File: config.mk
export PLATFORM = asap7
export DESIGN_NAME = simple_cpu_multicycle
export DESIGN_NICKNAME = d
export VERILOG_FILES = /design/src/rtl/simple_cpu_multicycle.sv
export SDC_FILE = /design/constraint.sdc
export NUM_CORES = 1
export LEC_CHECK = 0
export ABC_AREA = 1
export BUFFER_PORTS_ARGS = -buffer_cell BUFx2_ASAP7_75t_R
export CAP_MARGIN = 20
export CORE_MARGIN = 2
export CORE_UTILIZATION = 55
export CORNER = TC
export CTS_CLUSTER_DIAMETER = 15
export CTS_CLUSTER_SIZE = 8
export DETAILED_ROUTE_END_ITERATION = 8
export HOLD_SLACK_MARGIN = 6.0
export PLACE_DENSITY = 0.76
export SLEW_MARGIN = 15
export SYNTH_ARGS = -nofsm -noshare
export SYNTH_HDL_FRONTEND = slang
export SYNTH_SLANG_ARGS = --single-unit
File: constraint.sdc
# times in ps, capacitances in fF
create_clock -name Clk -period 755 [get_ports Clk]
set_input_delay 37.75 -clock Clk [delete_from_list [all_inputs] [get_ports Clk]]
set_output_delay 37.75 -clock Clk [all_outputs]
set_load 0.5 [all_outputs]
File: src/rtl/simple_cpu_multicycle.sv
// Multi-cycle accumulator CPU: FETCH/DECODE/EXECUTE over a small register file,
// with C/Z conditional branches, HALT and a strobed output port.
module simple_cpu_multicycle #(
   parameter int  DATA_WIDTH     = 8,
   parameter int  REG_ADDR_WIDTH = 2,
   parameter int  PC_WIDTH       = 6,
   parameter int  SWITCH_WIDTH   = 6,
   localparam int INSTR_WIDTH    = 4 + 2*REG_ADDR_WIDTH + DATA_WIDTH
) (
   input  logic                    Clk,
   input  logic                    Rstn,
   input  logic                    Run,
   output logic [PC_WIDTH-1:0]     ImemAddr,
   input  logic [INSTR_WIDTH-1:0]  ImemData,
   input  logic [SWITCH_WIDTH-1:0] ExternalSwitch,
   output logic [DATA_WIDTH-1:0]   OutData,
   output logic                    OutValid,
   output logic [DATA_WIDTH-1:0]   LED,
   output logic                    CF,
   output logic                    ZF,
   output logic                    Halted,
   output logic [1:0]              DbgState
);

   localparam int NUM_REGS = 2**REG_ADDR_WIDTH;

   localparam logic [3:0] OP_NOP  = 4'h0;
   localparam logic [3:0] OP_MOV  = 4'h1;
   localparam logic [3:0] OP_LDI  = 4'h2;
   localparam logic [3:0] OP_IN   = 4'h3;
   localparam logic [3:0] OP_ADD  = 4'h4;
   localparam logic [3:0] OP_SUB  = 4'h5;
   localparam logic [3:0] OP_AND  = 4'h6;
   localparam logic [3:0] OP_OR   = 4'h7;
   localparam logic [3:0] OP_XOR  = 4'h8;
   localparam logic [3:0] OP_INC  = 4'h9;
   localparam logic [3:0] OP_SHL  = 4'hA;
   localparam logic [3:0] OP_OUT  = 4'hB;
   localparam logic [3:0] OP_JMP  = 4'hC;
   localparam logic [3:0] OP_JC   = 4'hD;
   localparam logic [3:0] OP_JZ   = 4'hE;
   localparam logic [3:0] OP_HALT = 4'hF;

   typedef enum logic [1:0] {
      ST_FETCH   = 2'd0,
      ST_DECODE  = 2'd1,
      ST_EXECUTE = 2'd2,
      ST_HALTED  = 2'd3
   } state_t;

   state_t                    r_state;
   state_t                    w_next_state;
   logic [PC_WIDTH-1:0]       r_pc;
   logic [INSTR_WIDTH-1:0]    r_ir;
   logic [DATA_WIDTH-1:0]     r_regs [NUM_REGS];
   logic [DATA_WIDTH-1:0]     r_a;
   logic [DATA_WIDTH-1:0]     r_b;
   logic [DATA_WIDTH-1:0]     r_out_data;
   logic                      r_out_valid;
   logic [DATA_WIDTH-1:0]     r_led;
   logic                      r_cf;
   logic                      r_zf;

   logic [3:0]                w_op;
   logic [REG_ADDR_WIDTH-1:0] w_rd;
   logic [REG_ADDR_WIDTH-1:0] w_rs;
   logic [DATA_WIDTH-1:0]     w_imm;
   logic [DATA_WIDTH:0]       w_sum;
   logic [DATA_WIDTH-1:0]     w_wr_data;
   logic                      w_wr_en;
   logic                      w_flag_en;
   logic                      w_cf_new;
   logic                      w_out_en;
   logic                      w_br_taken;
   logic [PC_WIDTH-1:0]       w_pc_next;

   assign w_op  = r_ir[INSTR_WIDTH-1 -: 4];
   assign w_rd  = r_ir[DATA_WIDTH+REG_ADDR_WIDTH +: REG_ADDR_WIDTH];
   assign w_rs  = r_ir[DATA_WIDTH +: REG_ADDR_WIDTH];
   assign w_imm = r_ir[DATA_WIDTH-1:0];

   // Execute stage works only on the DECODE latches, so rd==rs needs no special case.
   always_comb begin
      w_sum      = '0;
      w_wr_data  = r_a;
      w_wr_en    = 1'b0;
      w_flag_en  = 1'b0;
      w_cf_new   = r_cf;
      w_out_en   = 1'b0;
      w_br_taken = 1'b0;
      case (w_op)
         OP_MOV: begin w_wr_en = 1'b1; w_wr_data = r_b; end
         OP_LDI: begin w_wr_en = 1'b1; w_wr_data = w_imm; end
         OP_IN:  begin w_wr_en = 1'b1; w_wr_data = DATA_WIDTH'(ExternalSwitch); end
         OP_ADD: begin
            w_sum    = {1'b0, r_a} + {1'b0, r_b};
            w_cf_new = w_sum[DATA_WIDTH];
         end
         OP_SUB: begin
            w_sum    = {1'b0, r_a} - {1'b0, r_b};
            w_cf_new = w_sum[DATA_WIDTH];
         end
         OP_AND: begin w_sum = {1'b0, r_a & r_b}; w_cf_new = 1'b0; end
         OP_OR:  begin w_sum = {1'b0, r_a | r_b}; w_cf_new = 1'b0; end
         OP_XOR: begin w_sum = {1'b0, r_a ^ r_b}; w_cf_new = 1'b0; end
         OP_INC: begin
            w_sum    = {1'b0, r_a} + (DATA_WIDTH+1)'(1);
            w_cf_new = w_sum[DATA_WIDTH];
         end
         OP_SHL: begin
            w_sum    = {r_a, 1'b0};
            w_cf_new = w_sum[DATA_WIDTH];
         end
         OP_OUT: w_out_en   = 1'b1;
         OP_JMP: w_br_taken = 1'b1;
         OP_JC:  w_br_taken = r_cf;
         OP_JZ:  w_br_taken = r_zf;
         default: ;
      endcase
      if ((w_op >= OP_ADD) && (w_op <= OP_SHL)) begin
         w_wr_en   = 1'b1;
         w_flag_en = 1'b1;
         w_wr_data = w_sum[DATA_WIDTH-1:0];
      end
   end

   assign w_pc_next = w_br_taken ? w_imm[PC_WIDTH-1:0] : r_pc + PC_WIDTH'(1);

   always_ff @(posedge Clk) begin
      if (!Rstn) r_state <= ST_FETCH;
      else       r_state <= w_next_state;
   end

   always_comb begin
      w_next_state = r_state;
      case (r_state)
         ST_FETCH:   if (Run) w_next_state = ST_DECODE;
         ST_DECODE:  w_next_state = ST_EXECUTE;
         ST_EXECUTE: w_next_state = (w_op == OP_HALT) ? ST_HALTED : ST_FETCH;
         ST_HALTED:  w_next_state = ST_HALTED;
         default:    w_next_state = ST_FETCH;
      endcase
   end

   // Reset wins over every stage, so an in-flight instruction never writes back.
   always_ff @(posedge Clk) begin
      if (!Rstn) begin
         r_pc        <= '0;
         r_ir        <= '0;
         r_a         <= '0;
         r_b         <= '0;
         r_out_data  <= '0;
         r_out_valid <= 1'b0;
         r_led       <= '0;
         r_cf        <= 1'b0;
         r_zf        <= 1'b0;
         for (int i = 0; i < NUM_REGS; i++) r_regs[i] <= '0;
      end else begin
         r_out_valid <= 1'b0;
         case (r_state)
            ST_FETCH: if (Run) r_ir <= ImemData;
            ST_DECODE: begin
               r_a <= r_regs[w_rd];
               r_b <= r_regs[w_rs];
            end
            ST_EXECUTE: begin
               if (w_wr_en) r_regs[w_rd] <= w_wr_data;
               if (w_flag_en) begin
                  r_cf  <= w_cf_new;
                  r_zf  <= (w_wr_data == '0);
                  r_led <= w_wr_data;
               end
               if (w_out_en) begin
                  r_out_data  <= r_b;
                  r_out_valid <= 1'b1;
               end
               r_pc <= w_pc_next;
            end
            default: ;
         endcase
      end
   end

   assign ImemAddr = r_pc;
   assign OutData  = r_out_data;
   assign OutValid = r_out_valid;
   assign LED      = r_led;
   assign CF       = r_cf;
   assign ZF       = r_zf;
   assign Halted   = (r_state == ST_HALTED);
   assign DbgState = r_state;

endmodule
==> impl_summary.txt, run 1 <==
----------------------------------------------------
[Setup path]
  Sort of element at the end of the critical path ... flip-flop
  Worst path most repeated cell ... INVx1_ASAP7_75t_R
  Worst reg2reg startpoint ... r_a[1]
  Worst path max stage delay ... 89 ps
  Critical path startpoint category ... flip-flop
  Start point of the critical path ... r_a[1]
  Arrival time at the worst endpoint ... 534 ps
  Critical-path cell with the highest stage delay ... DFFHQNx1_ASAP7_75t_R
  Worst Path Buf+Inv ... 3
  Max FO, Critical Path ... 8
  Critical Path, Cell by Cell ... INVx1 -> FAx1 -> INVx1 -> FAx1 -> INVx1 -> NAND3x1 -> NOR2x1 -> OR3x1 -> AOI21x1 -> NOR3x1 -> NAND3x1 -> AOI21x1
  Kind of cell adding the most delay to the critical path ... simple AND/OR/NAND/NOR gates
  Start-to-end type of the worst setup path ... reg -> reg
  Required arrival time at the worst endpoint ... 819 ps

[Clock tree]
  Clock buffer count from CTS ... 9
  Cts repair resizes ... 0
  Postcts setup bufs ... 0
  Clock tree sinks ... 91
  Maximum number of buffers from clock root to sink ... 2
  Clock-pin transition on the worst setup and hold timing paths ... 31 ps
  TritonCTS clock tree ... done
  Worst-Skew Late Latency ... 69 ps
  Clock root cell ... BUFx4_ASAP7_75t_R
  CTS Hold Buffers Added ... 0
  CTS HTree Levels ... 3

[STA]
  Setup clock skew after layout ... 5.570 ps
  Fmax ... 2129 MHz
  Period Utilization, post-route ... 0.6221
  Final hold viol count ... 0
  Post-Route Setup TNS ... 0 ps
  Number of slew-limit violations in the final report ... 0
  Final count of negative-setup-slack endpoints ... 0
  Remaining max-slew budget at the tightest pin ... 0.3931
  Final Worst Setup Slack ... 285.3 ps
  Worst-Margin Slew ... 194.2 ps
  RSZ-0062 raised after global routing ... false
  Time the worst path needs with I/O delays and setup ... 469.7 ps
  Min Hold Slack ... 14.21 ps

[Yosys]
  Primary FF master, synth ... DFFHQNx1_ASAP7_75t_R
  Unique masters post-synth ... 38
  Post-synthesis register bit count ... 91
  Syn Area/Cell ... 0.1166 um^2
  Proportion of synthesized chip area in sequential cells ... 0.2920
  Yosys synthesis warning count ... 1
  Cell type contributing the most total cell area after synthesis ... DFFHQNx1_ASAP7_75t_R
  Number of nets produced by synthesis ... 808
  Post-synthesis instance area ... 90.86 um^2
  Number of instances in the synthesized netlist ... 779
  Async set or reset register ratio after synthesis ... 0
  Fraction of synthesized cell area taken by the top area cell type ... 0.2920
  Leading post-synthesis cells by cell area ... DFFHQNx1_ASAP7_75t_R (29%), OA21x2_ASAP7_75t_R (10%), NAND2x1_ASAP7_75t_R (8.6%)

[Floorplanning]
  Overall die area ... 284.0 um^2
  Core area ... 162.4 um^2
  Initial standard-cell utilization of the core ... 0.5595
  Placement row count ... 47
  Die Width ... 16.85 um
  Die Ht ... 16.85 um
  Total I/O pin count ... 53

[Status]
  Run status ... complete, no violations

[GRT]
  Via count of the first global-routing pass ... 6135
  First-pass GRT wire length ... 3.226 mm
  Pin count of the biggest net entering global routing ... 57
  Total congestion overflow after global routing ... 0
  M3 usage ... 0.1790
  Most used routing layer in global routing ... M2
  GR Util All Layers ... 0.08842
  M2 layer usage reported by global route ... 0.1953
  Routing usage on M4 ... 0.02765

[Worst hold path]
  Beginning of the worst hold path ... ImemData[0]
  Class of the most critical hold timing path ... in -> reg

[Power]
  Sw Share ... 0.3323
  Maximum vdd ir drop ... 1.251 mV
  Power share of the sequential group ... 0.454
  Leakage power ... 87.67 nW
  Internal Pwr Total ... 0.2305 mW
  Share of total power in the clock network ... 0.299
  Share of total power in combinational logic ... 0.247
  Sw Pwr ... 0.1148 mW
  Pwr Density ... 3557 mW/mm^2

[Route]
  Total number of vias ... 6825
  Vias per cell ... 7.533
  Violation count after the first detailed-route iteration ... 135
  Number of detailed-routing iterations run before antenna repair ... 4
  Routed wire per std cell ... 2.279 um
  Total routed wirelength ... 2.065 mm
  Number of nets with antenna violations after detailed routing ... 0
  Post-route DRC violation count ... 0

[Flow run]
  Number of max-capacitance violations reported ... 0

[Place]
  Placer Congestion ... 0.6115
  Port-buffer cells ... 52
  Pre-CTS setup slack ... 293.6 ps
  Total half-perimeter wirelength after legalization and detailed placement ... 1.592 mm

[Layout]
  Area growth, synth to finish ... 6.867%
  Fraction of layout cells with a size suffix above 1 ... 0.3165
  Number of fillers in the final layout ... 865
  Antenna diode count ... 0
  Total number of nets in the final design ... 836

----------------------------------------------------
cell usage in the layout (no fill, tap or decap), types with 2 or more instances in the layout:
cell type / instances
AND2x2_ASAP7_75t_R: 11
AND3x1_ASAP7_75t_R: 14
AO21x1_ASAP7_75t_R: 20
AO22x1_ASAP7_75t_R: 15
AO22x2_ASAP7_75t_R: 5
AO32x1_ASAP7_75t_R: 2
AOI21x1_ASAP7_75t_R: 20
AOI22x1_ASAP7_75t_R: 8
BUFx10_ASAP7_75t_R: 2
BUFx2_ASAP7_75t_R: 52
BUFx4_ASAP7_75t_R: 9
BUFx6f_ASAP7_75t_R: 2
DFFHQNx1_ASAP7_75t_R: 91
FAx1_ASAP7_75t_R: 4
INVx1_ASAP7_75t_R: 134
INVx2_ASAP7_75t_R: 6
INVx3_ASAP7_75t_R: 5
INVx6_ASAP7_75t_R: 2
MAJx2_ASAP7_75t_R: 2
NAND2x1_ASAP7_75t_R: 89
NAND2x2_ASAP7_75t_R: 6
NAND3x1_ASAP7_75t_R: 13
NOR2x1_ASAP7_75t_R: 68
NOR2x2_ASAP7_75t_R: 5
NOR3x1_ASAP7_75t_R: 11
OA211x2_ASAP7_75t_R: 42
OA21x2_ASAP7_75t_R: 89
OAI21x1_ASAP7_75t_R: 30
OAI22x1_ASAP7_75t_R: 15
OR2x2_ASAP7_75t_R: 3
OR3x1_ASAP7_75t_R: 19
XNOR2x2_ASAP7_75t_R: 3
XOR2x2_ASAP7_75t_R: 7
cells by family (layout without fill, tap and decap cells):
group | Yosys count | count (layout) | share of synthesized area
DFF | 91 | 91 | 0.2920
AOI/OAI and AO/OA | 249 | 249 | 0.3115
xor gates and xnor gates | 10 | 10 | 0.01765
adders and majority gates | 6 | 6 | 0.01187
and+or+nand+nor | 241 | 241 | 0.2612
buffers and inverters | 182 | 215 | 0.1057
flip-flops by register name, summed over array words and instances (netlist names):
| register | count |
|---|---|
| ImemAddr | 6 |
| r_a | 8 |
| r_b | 8 |
| LED | 8 |
| DbgState | 2 |
| r_regs | 32 |
| r_ir | 16 |
| CF | 1 |
| OutData | 8 |
| OutValid | 1 |
| ZF | 1 |
Yosys cell counts (2+ instances only):
| library cell | n |
|---|---|
| OR2x2_ASAP7_75t_R | 3 |
| INVx3_ASAP7_75t_R | 4 |
| AOI21x1_ASAP7_75t_R | 20 |
| BUFx2_ASAP7_75t_R | 31 |
| NOR3x1_ASAP7_75t_R | 11 |
| XOR2x2_ASAP7_75t_R | 7 |
| BUFx3_ASAP7_75t_R | 2 |
| OA21x2_ASAP7_75t_R | 89 |
| OR3x1_ASAP7_75t_R | 19 |
| AOI22x1_ASAP7_75t_R | 8 |
| NAND2x2_ASAP7_75t_R | 6 |
| AND2x2_ASAP7_75t_R | 11 |
| OA211x2_ASAP7_75t_R | 42 |
| INVx1_ASAP7_75t_R | 134 |
| MAJx2_ASAP7_75t_R | 2 |
| AO21x1_ASAP7_75t_R | 20 |
| AO22x2_ASAP7_75t_R | 5 |
| NAND3x1_ASAP7_75t_R | 13 |
| AO32x1_ASAP7_75t_R | 2 |
| DFFHQNx1_ASAP7_75t_R | 91 |
| BUFx6f_ASAP7_75t_R | 3 |
| XNOR2x2_ASAP7_75t_R | 3 |
| OAI21x1_ASAP7_75t_R | 30 |
| NOR2x1_ASAP7_75t_R | 68 |
| OAI22x1_ASAP7_75t_R | 15 |
| INVx2_ASAP7_75t_R | 6 |
| FAx1_ASAP7_75t_R | 4 |
| AND3x1_ASAP7_75t_R | 14 |
| NOR2x2_ASAP7_75t_R | 5 |
| NAND2x1_ASAP7_75t_R | 89 |
| AO22x1_ASAP7_75t_R | 15 |
final cells by class:
cell class,instances,area [um^2],share of cell area
multi-input combinational,506,54.72,0.5635
sequential,91,26.54,0.2733
inverter,145,6.619,0.06817
timing repair buffer,54,4.082,0.04204
tap,94,2.741,0.02823
clock buffer,12,1.764,0.01817
clock inverter,4,0.6415,0.006607
path summary, 6_finish.rpt:
path | endpoint | slack (ps) | cells after the start
worst max-delay path | ZF | 285 | 12
worst min-delay path | r_ir[0] | 14 | 4
worst max register to register | ZF | 285 | 12
worst min register to register | r_regs[2][2] | 53 | 1
worst register-to-register path, stage by stage, from the launching register on:
cell	delay, ps
DFFHQNx1_ASAP7_75t_R	89
INVx1_ASAP7_75t_R	48
FAx1_ASAP7_75t_R	42
INVx1_ASAP7_75t_R	21
FAx1_ASAP7_75t_R	36
INVx1_ASAP7_75t_R	28
NAND3x1_ASAP7_75t_R	34
NOR2x1_ASAP7_75t_R	23
OR3x1_ASAP7_75t_R	35
AOI21x1_ASAP7_75t_R	16
NOR3x1_ASAP7_75t_R	46
NAND3x1_ASAP7_75t_R	37
AOI21x1_ASAP7_75t_R	13
through the flow:
stage / instances / total power [mW] / util / instance area, um^2
finish: 906 / 0.3454 / 0.5979 / 97.10
CTS: 904 / 0.3447 / 0.5961 / 96.81
floorplan: 779 / 0.2368 / - / 90.86
detailed placement: 888 / 0.2471 / 0.5813 / 94.41
global placement: 888 / 0.2463 / 0.5813 / 94.41
global route: 906 / 0.3539 / 0.5979 / 97.10
metal layers:
layer  share of wire  wire length [um]  up-vias
M1                 -                 -     2607
M2              0.36               741     3727
M3              0.49              1017      433
M4              0.11               230       58
M5             0.036                75        0
M6                 0                 0        0
M7                 0                 0        -
power by group through the flow:
| stage | sequential, mW | combinational, mW | clock, mW |
|---|---|---|---|
| final | 0.157 | 0.0854 | 0.103 |
| after global routing | 0.157 | 0.0888 | 0.108 |
| after CTS | 0.157 | 0.0843 | 0.104 |
| after detailed placement | 0.163 | 0.0841 | 0 |
| after global placement | 0.163 | 0.0833 | 0 |
| after floorplan | 0.156 | 0.0804 | 0 |
(Power assumes the default switching activity.)
==> run 2: changes to the inputs <==
clock period = 470 ps   (was 755 ps; I/O delays follow)
==> run 2 against run 1 <==
Compared with the run above:
- clock skew decreased by 1.0 ps
- via count fell by 0.66%
- wire length is 0.19% lower
- die area unchanged
- critical path type unchanged
- cell area increased by 0.69%
- largest power group unchanged
==> impl_summary.txt, run 2 (same netlist as run 1, synthesis figures left out) <==
----------------------------------------------------
[Floorplanning]
  Die Ht ... 16.85 um (unchanged)
  Initial standard-cell utilization of the core ... 0.5595 (unchanged)
  Core area ... 162.4 um^2 (unchanged)
  Total I/O pin count ... 53 (unchanged)
  Die Width ... 16.85 um (unchanged)
  Overall die area ... 284.0 um^2 (unchanged)
  Placement row count ... 47 (unchanged)

[STA]
  Period Utilization, post-route ... 0.9508 (+0.3287)
  Remaining max-slew budget at the tightest pin ... 0.3994 (+0.006300)
  Final hold viol count ... 0 (unchanged)
  Final count of negative-setup-slack endpoints ... 0 (unchanged)
  Setup clock skew after layout ... 4.571 ps (-0.9990 ps)
  Time the worst path needs with I/O delays and setup ... 446.9 ps (-22.81 ps)
  Worst-Margin Slew ... 192.2 ps (-2.016 ps)
  Post-Route Setup TNS ... 0 ps (unchanged)
  Fmax ... 2238 MHz (+5.1%)
  Final Worst Setup Slack ... 23.12 ps (-262.2 ps)
  Number of slew-limit violations in the final report ... 0 (unchanged)
  RSZ-0062 raised after global routing ... false

[Layout]
  Max reg flops ... 32 (unchanged)
  Register with the highest flop count ... r_regs
  Number of fillers in the final layout ... 844 (-2.4%)
  Antenna diode count ... 0 (unchanged)
  Area occupied by registers ... 26.54 um^2 (unchanged)
  Area growth, synth to finish ... 7.605%
  Total area of multi-input combinational cells ... 54.72 um^2 (unchanged)
  Most common cell after layout, fill and taps aside ... INVx1_ASAP7_75t_R
  Final core utilization ... 0.6020 (+0.004130)
  Fraction of layout cells with a size suffix above 1 ... 0.3321 (+0.01563)
  Most frequent cells in the layout ... INVx1_ASAP7_75t_R (134), DFFHQNx1_ASAP7_75t_R (91), OA21x2_ASAP7_75t_R (89), NAND2x1_ASAP7_75t_R (89)
  Total number of nets in the final design ... 857 (+2.5%)
  Largest registers ... r_regs x32, r_ir x16

[Status]
  Run status ... complete, no violations

[GRT]
  First-pass GRT wire length ... 3.234 mm (+0.25%)
  Pin count of the biggest net entering global routing ... 33 (-42%)
  Via count of the first global-routing pass ... 6358 (+3.6%)
  Total congestion overflow after global routing ... 0 (unchanged)
  GR Util All Layers ... 0.08863 (+0.0002088)

[Clock tree]
  Clock tree sinks ... 91 (unchanged)
  Clock-pin transition on the worst setup and hold timing paths ... 28 ps (-3 ps)
  Clock buffer count from CTS ... 9 (unchanged)
  Postcts setup bufs ... 0 (unchanged)
  CTS Hold Buffers Added ... 16 (+16)
  Clock root cell ... BUFx4_ASAP7_75t_R
  Worst-Skew Late Latency ... 67 ps (-2 ps)
  Cts repair resizes ... 0 (unchanged)
  CTS HTree Levels ... 3 (unchanged)
  TritonCTS clock tree ... done
  Maximum number of buffers from clock root to sink ... 2 (unchanged)

[Setup path]
  Critical-path cell with the highest stage delay ... DFFHQNx1_ASAP7_75t_R
  Critical Path, Cell by Cell ... INVx1 -> OR2x2 -> FAx1 -> INVx1 -> FAx1 -> INVx1 -> NAND2x1 -> AOI21x1 -> AO21x1 -> XOR2x2 -> NOR2x1 -> NOR3x1 -> NAND3x1 -> AOI21x1
  Arrival time at the worst endpoint ... 498 ps (-35 ps)
  Register-to-Register Path Depth ... 14 (+2)
  Sort of element at the end of the critical path ... flip-flop
  Worst path max stage delay ... 75 ps (-14 ps)
  Critical path startpoint category ... flip-flop
  Start-to-end type of the worst setup path ... reg -> reg
  Max FO, Critical Path ... 6 (-2)
  Required arrival time at the worst endpoint ... 522 ps (-298 ps)
  Worst path most repeated cell ... INVx1_ASAP7_75t_R

[Power]
  Internal Pwr Total ... 0.3487 mW (+51%)
  Power share of the sequential group ... 0.476 (+0.022)
  Maximum vdd ir drop ... 1.802 mV (+44%)
  Share of total power in combinational logic ... 0.269 (+0.022)
  Sw Share ... 0.3362 (+0.003811)
  Share of total power in the clock network ... 0.255 (-0.044)
  Tot Pwr ... 0.5254 mW (+52%)
  Sw Pwr ... 0.1766 mW (+54%)
  Pwr Density ... 5373 mW/mm^2 (+51%)
  Leakage power ... 88.37 nW (+0.80%)

[Route]
  Violation count after the first detailed-route iteration ... 131 (-3.0%)
  Total routed wirelength ... 2.061 mm (-0.19%)
  Number of nets with antenna violations after detailed routing ... 0 (unchanged)
  Post-route DRC violation count ... 0 (unchanged)
  Total number of vias ... 6780 (-0.66%)
  Vias per cell ... 7.330 (-2.7%)
  Number of detailed-routing iterations run before antenna repair ... 4 (unchanged)
  Routed wire per std cell ... 2.228 um (-2.2%)

[Place]
  Port-buffer cells ... 52 (unchanged)
  Pre-CTS setup slack ... 33.69 ps (-259.9 ps)
  Placer Congestion ... 0.5768 (-5.7%)
  Total half-perimeter wirelength after legalization and detailed placement ... 1.615 mm (+1.5%)

[Worst hold path]
  Number of cells on the worst hold path ... 5 (+1)
  Class of the most critical hold timing path ... in -> reg

[Flow run]
  Number of max-capacitance violations reported ... 0 (unchanged)

----------------------------------------------------
[run 2: changes by cell type in the layout (fill, tap and decap cells not counted)]
cell and delta:
BUFx24_ASAP7_75t_R -1, INVx5_ASAP7_75t_R -1, INVx3_ASAP7_75t_R +1, BUFx6f_ASAP7_75t_R -2, CKINVDCx6p67_ASAP7_75t_R -1, BUFx3_ASAP7_75t_R +7, BUFx2_ASAP7_75t_R +16
[run 2: routing by layer]
metal | vias up | global-route usage | wire (um)
M1 | 2647 | - | -
M2 | 3653 | 0.1944 | 739
M3 | 416 | 0.1857 | 1037
M4 | 64 | 0.02488 | 222
M5 | 0 | 0.02211 | 61
M6 | 0 | 0 | 0
M7 | - | 0.0002018 | 0
[run 2: metrics by stage]
| stage | hold WS, ps | instance area, um^2 | instances |
|---|---|---|---|
| after global routing | 16.82 | 97.77 | 925 |
| after global placement | 53.59 | 95.02 | 895 |
| final | 19.49 | 97.77 | 925 |
| after detailed placement | 53.68 | 95.02 | 895 |
| after CTS | 17.94 | 97.77 | 925 |
| after floorplan | 51.86 | 90.86 | 779 |
[run 2: final timing paths]
| check | start | end | slack [ps] |
|---|---|---|---|
| setup / recovery | r_a[0] | ZF | 23 |
| setup reg to reg | r_a[0] | ZF | 23 |
| hold / removal | ImemData[10] | r_ir[10] | 19 |
| hold reg to reg | r_regs[2][2] | r_regs[2][2] | 54 |
[run 2: cell type report]
class,count,share of cell area
clock buffer,11,0.01357
inverter,145,0.06770
multi-input combinational,506,0.5596
tap,94,0.02803
sequential,91,0.2714
clock inverter,3,0.002684
timing repair buffer,75,0.05696
[run 2: power groups by stage]
| stage | clock, mW | sequential (mW) | combinational, mW |
|---|---|---|---|
| floorplan | 0 | 0.251 | 0.129 |
| global placement | 0 | 0.260 | 0.137 |
| detailed placement | 0 | 0.260 | 0.138 |
| CTS | 0.135 | 0.250 | 0.141 |
| global route | 0.142 | 0.251 | 0.148 |
| finish | 0.134 | 0.250 | 0.142 |
[run 2: critical path, delay by kind of cell (launching register included)]
family	cells	cell delay [ps]
AOI/OAI and AO/OA	3	63
xor gates and xnor gates	1	36
adders and majority gates	2	47
buffers and inverters	3	72
DFF	1	75
and+or+nand+nor	5	135
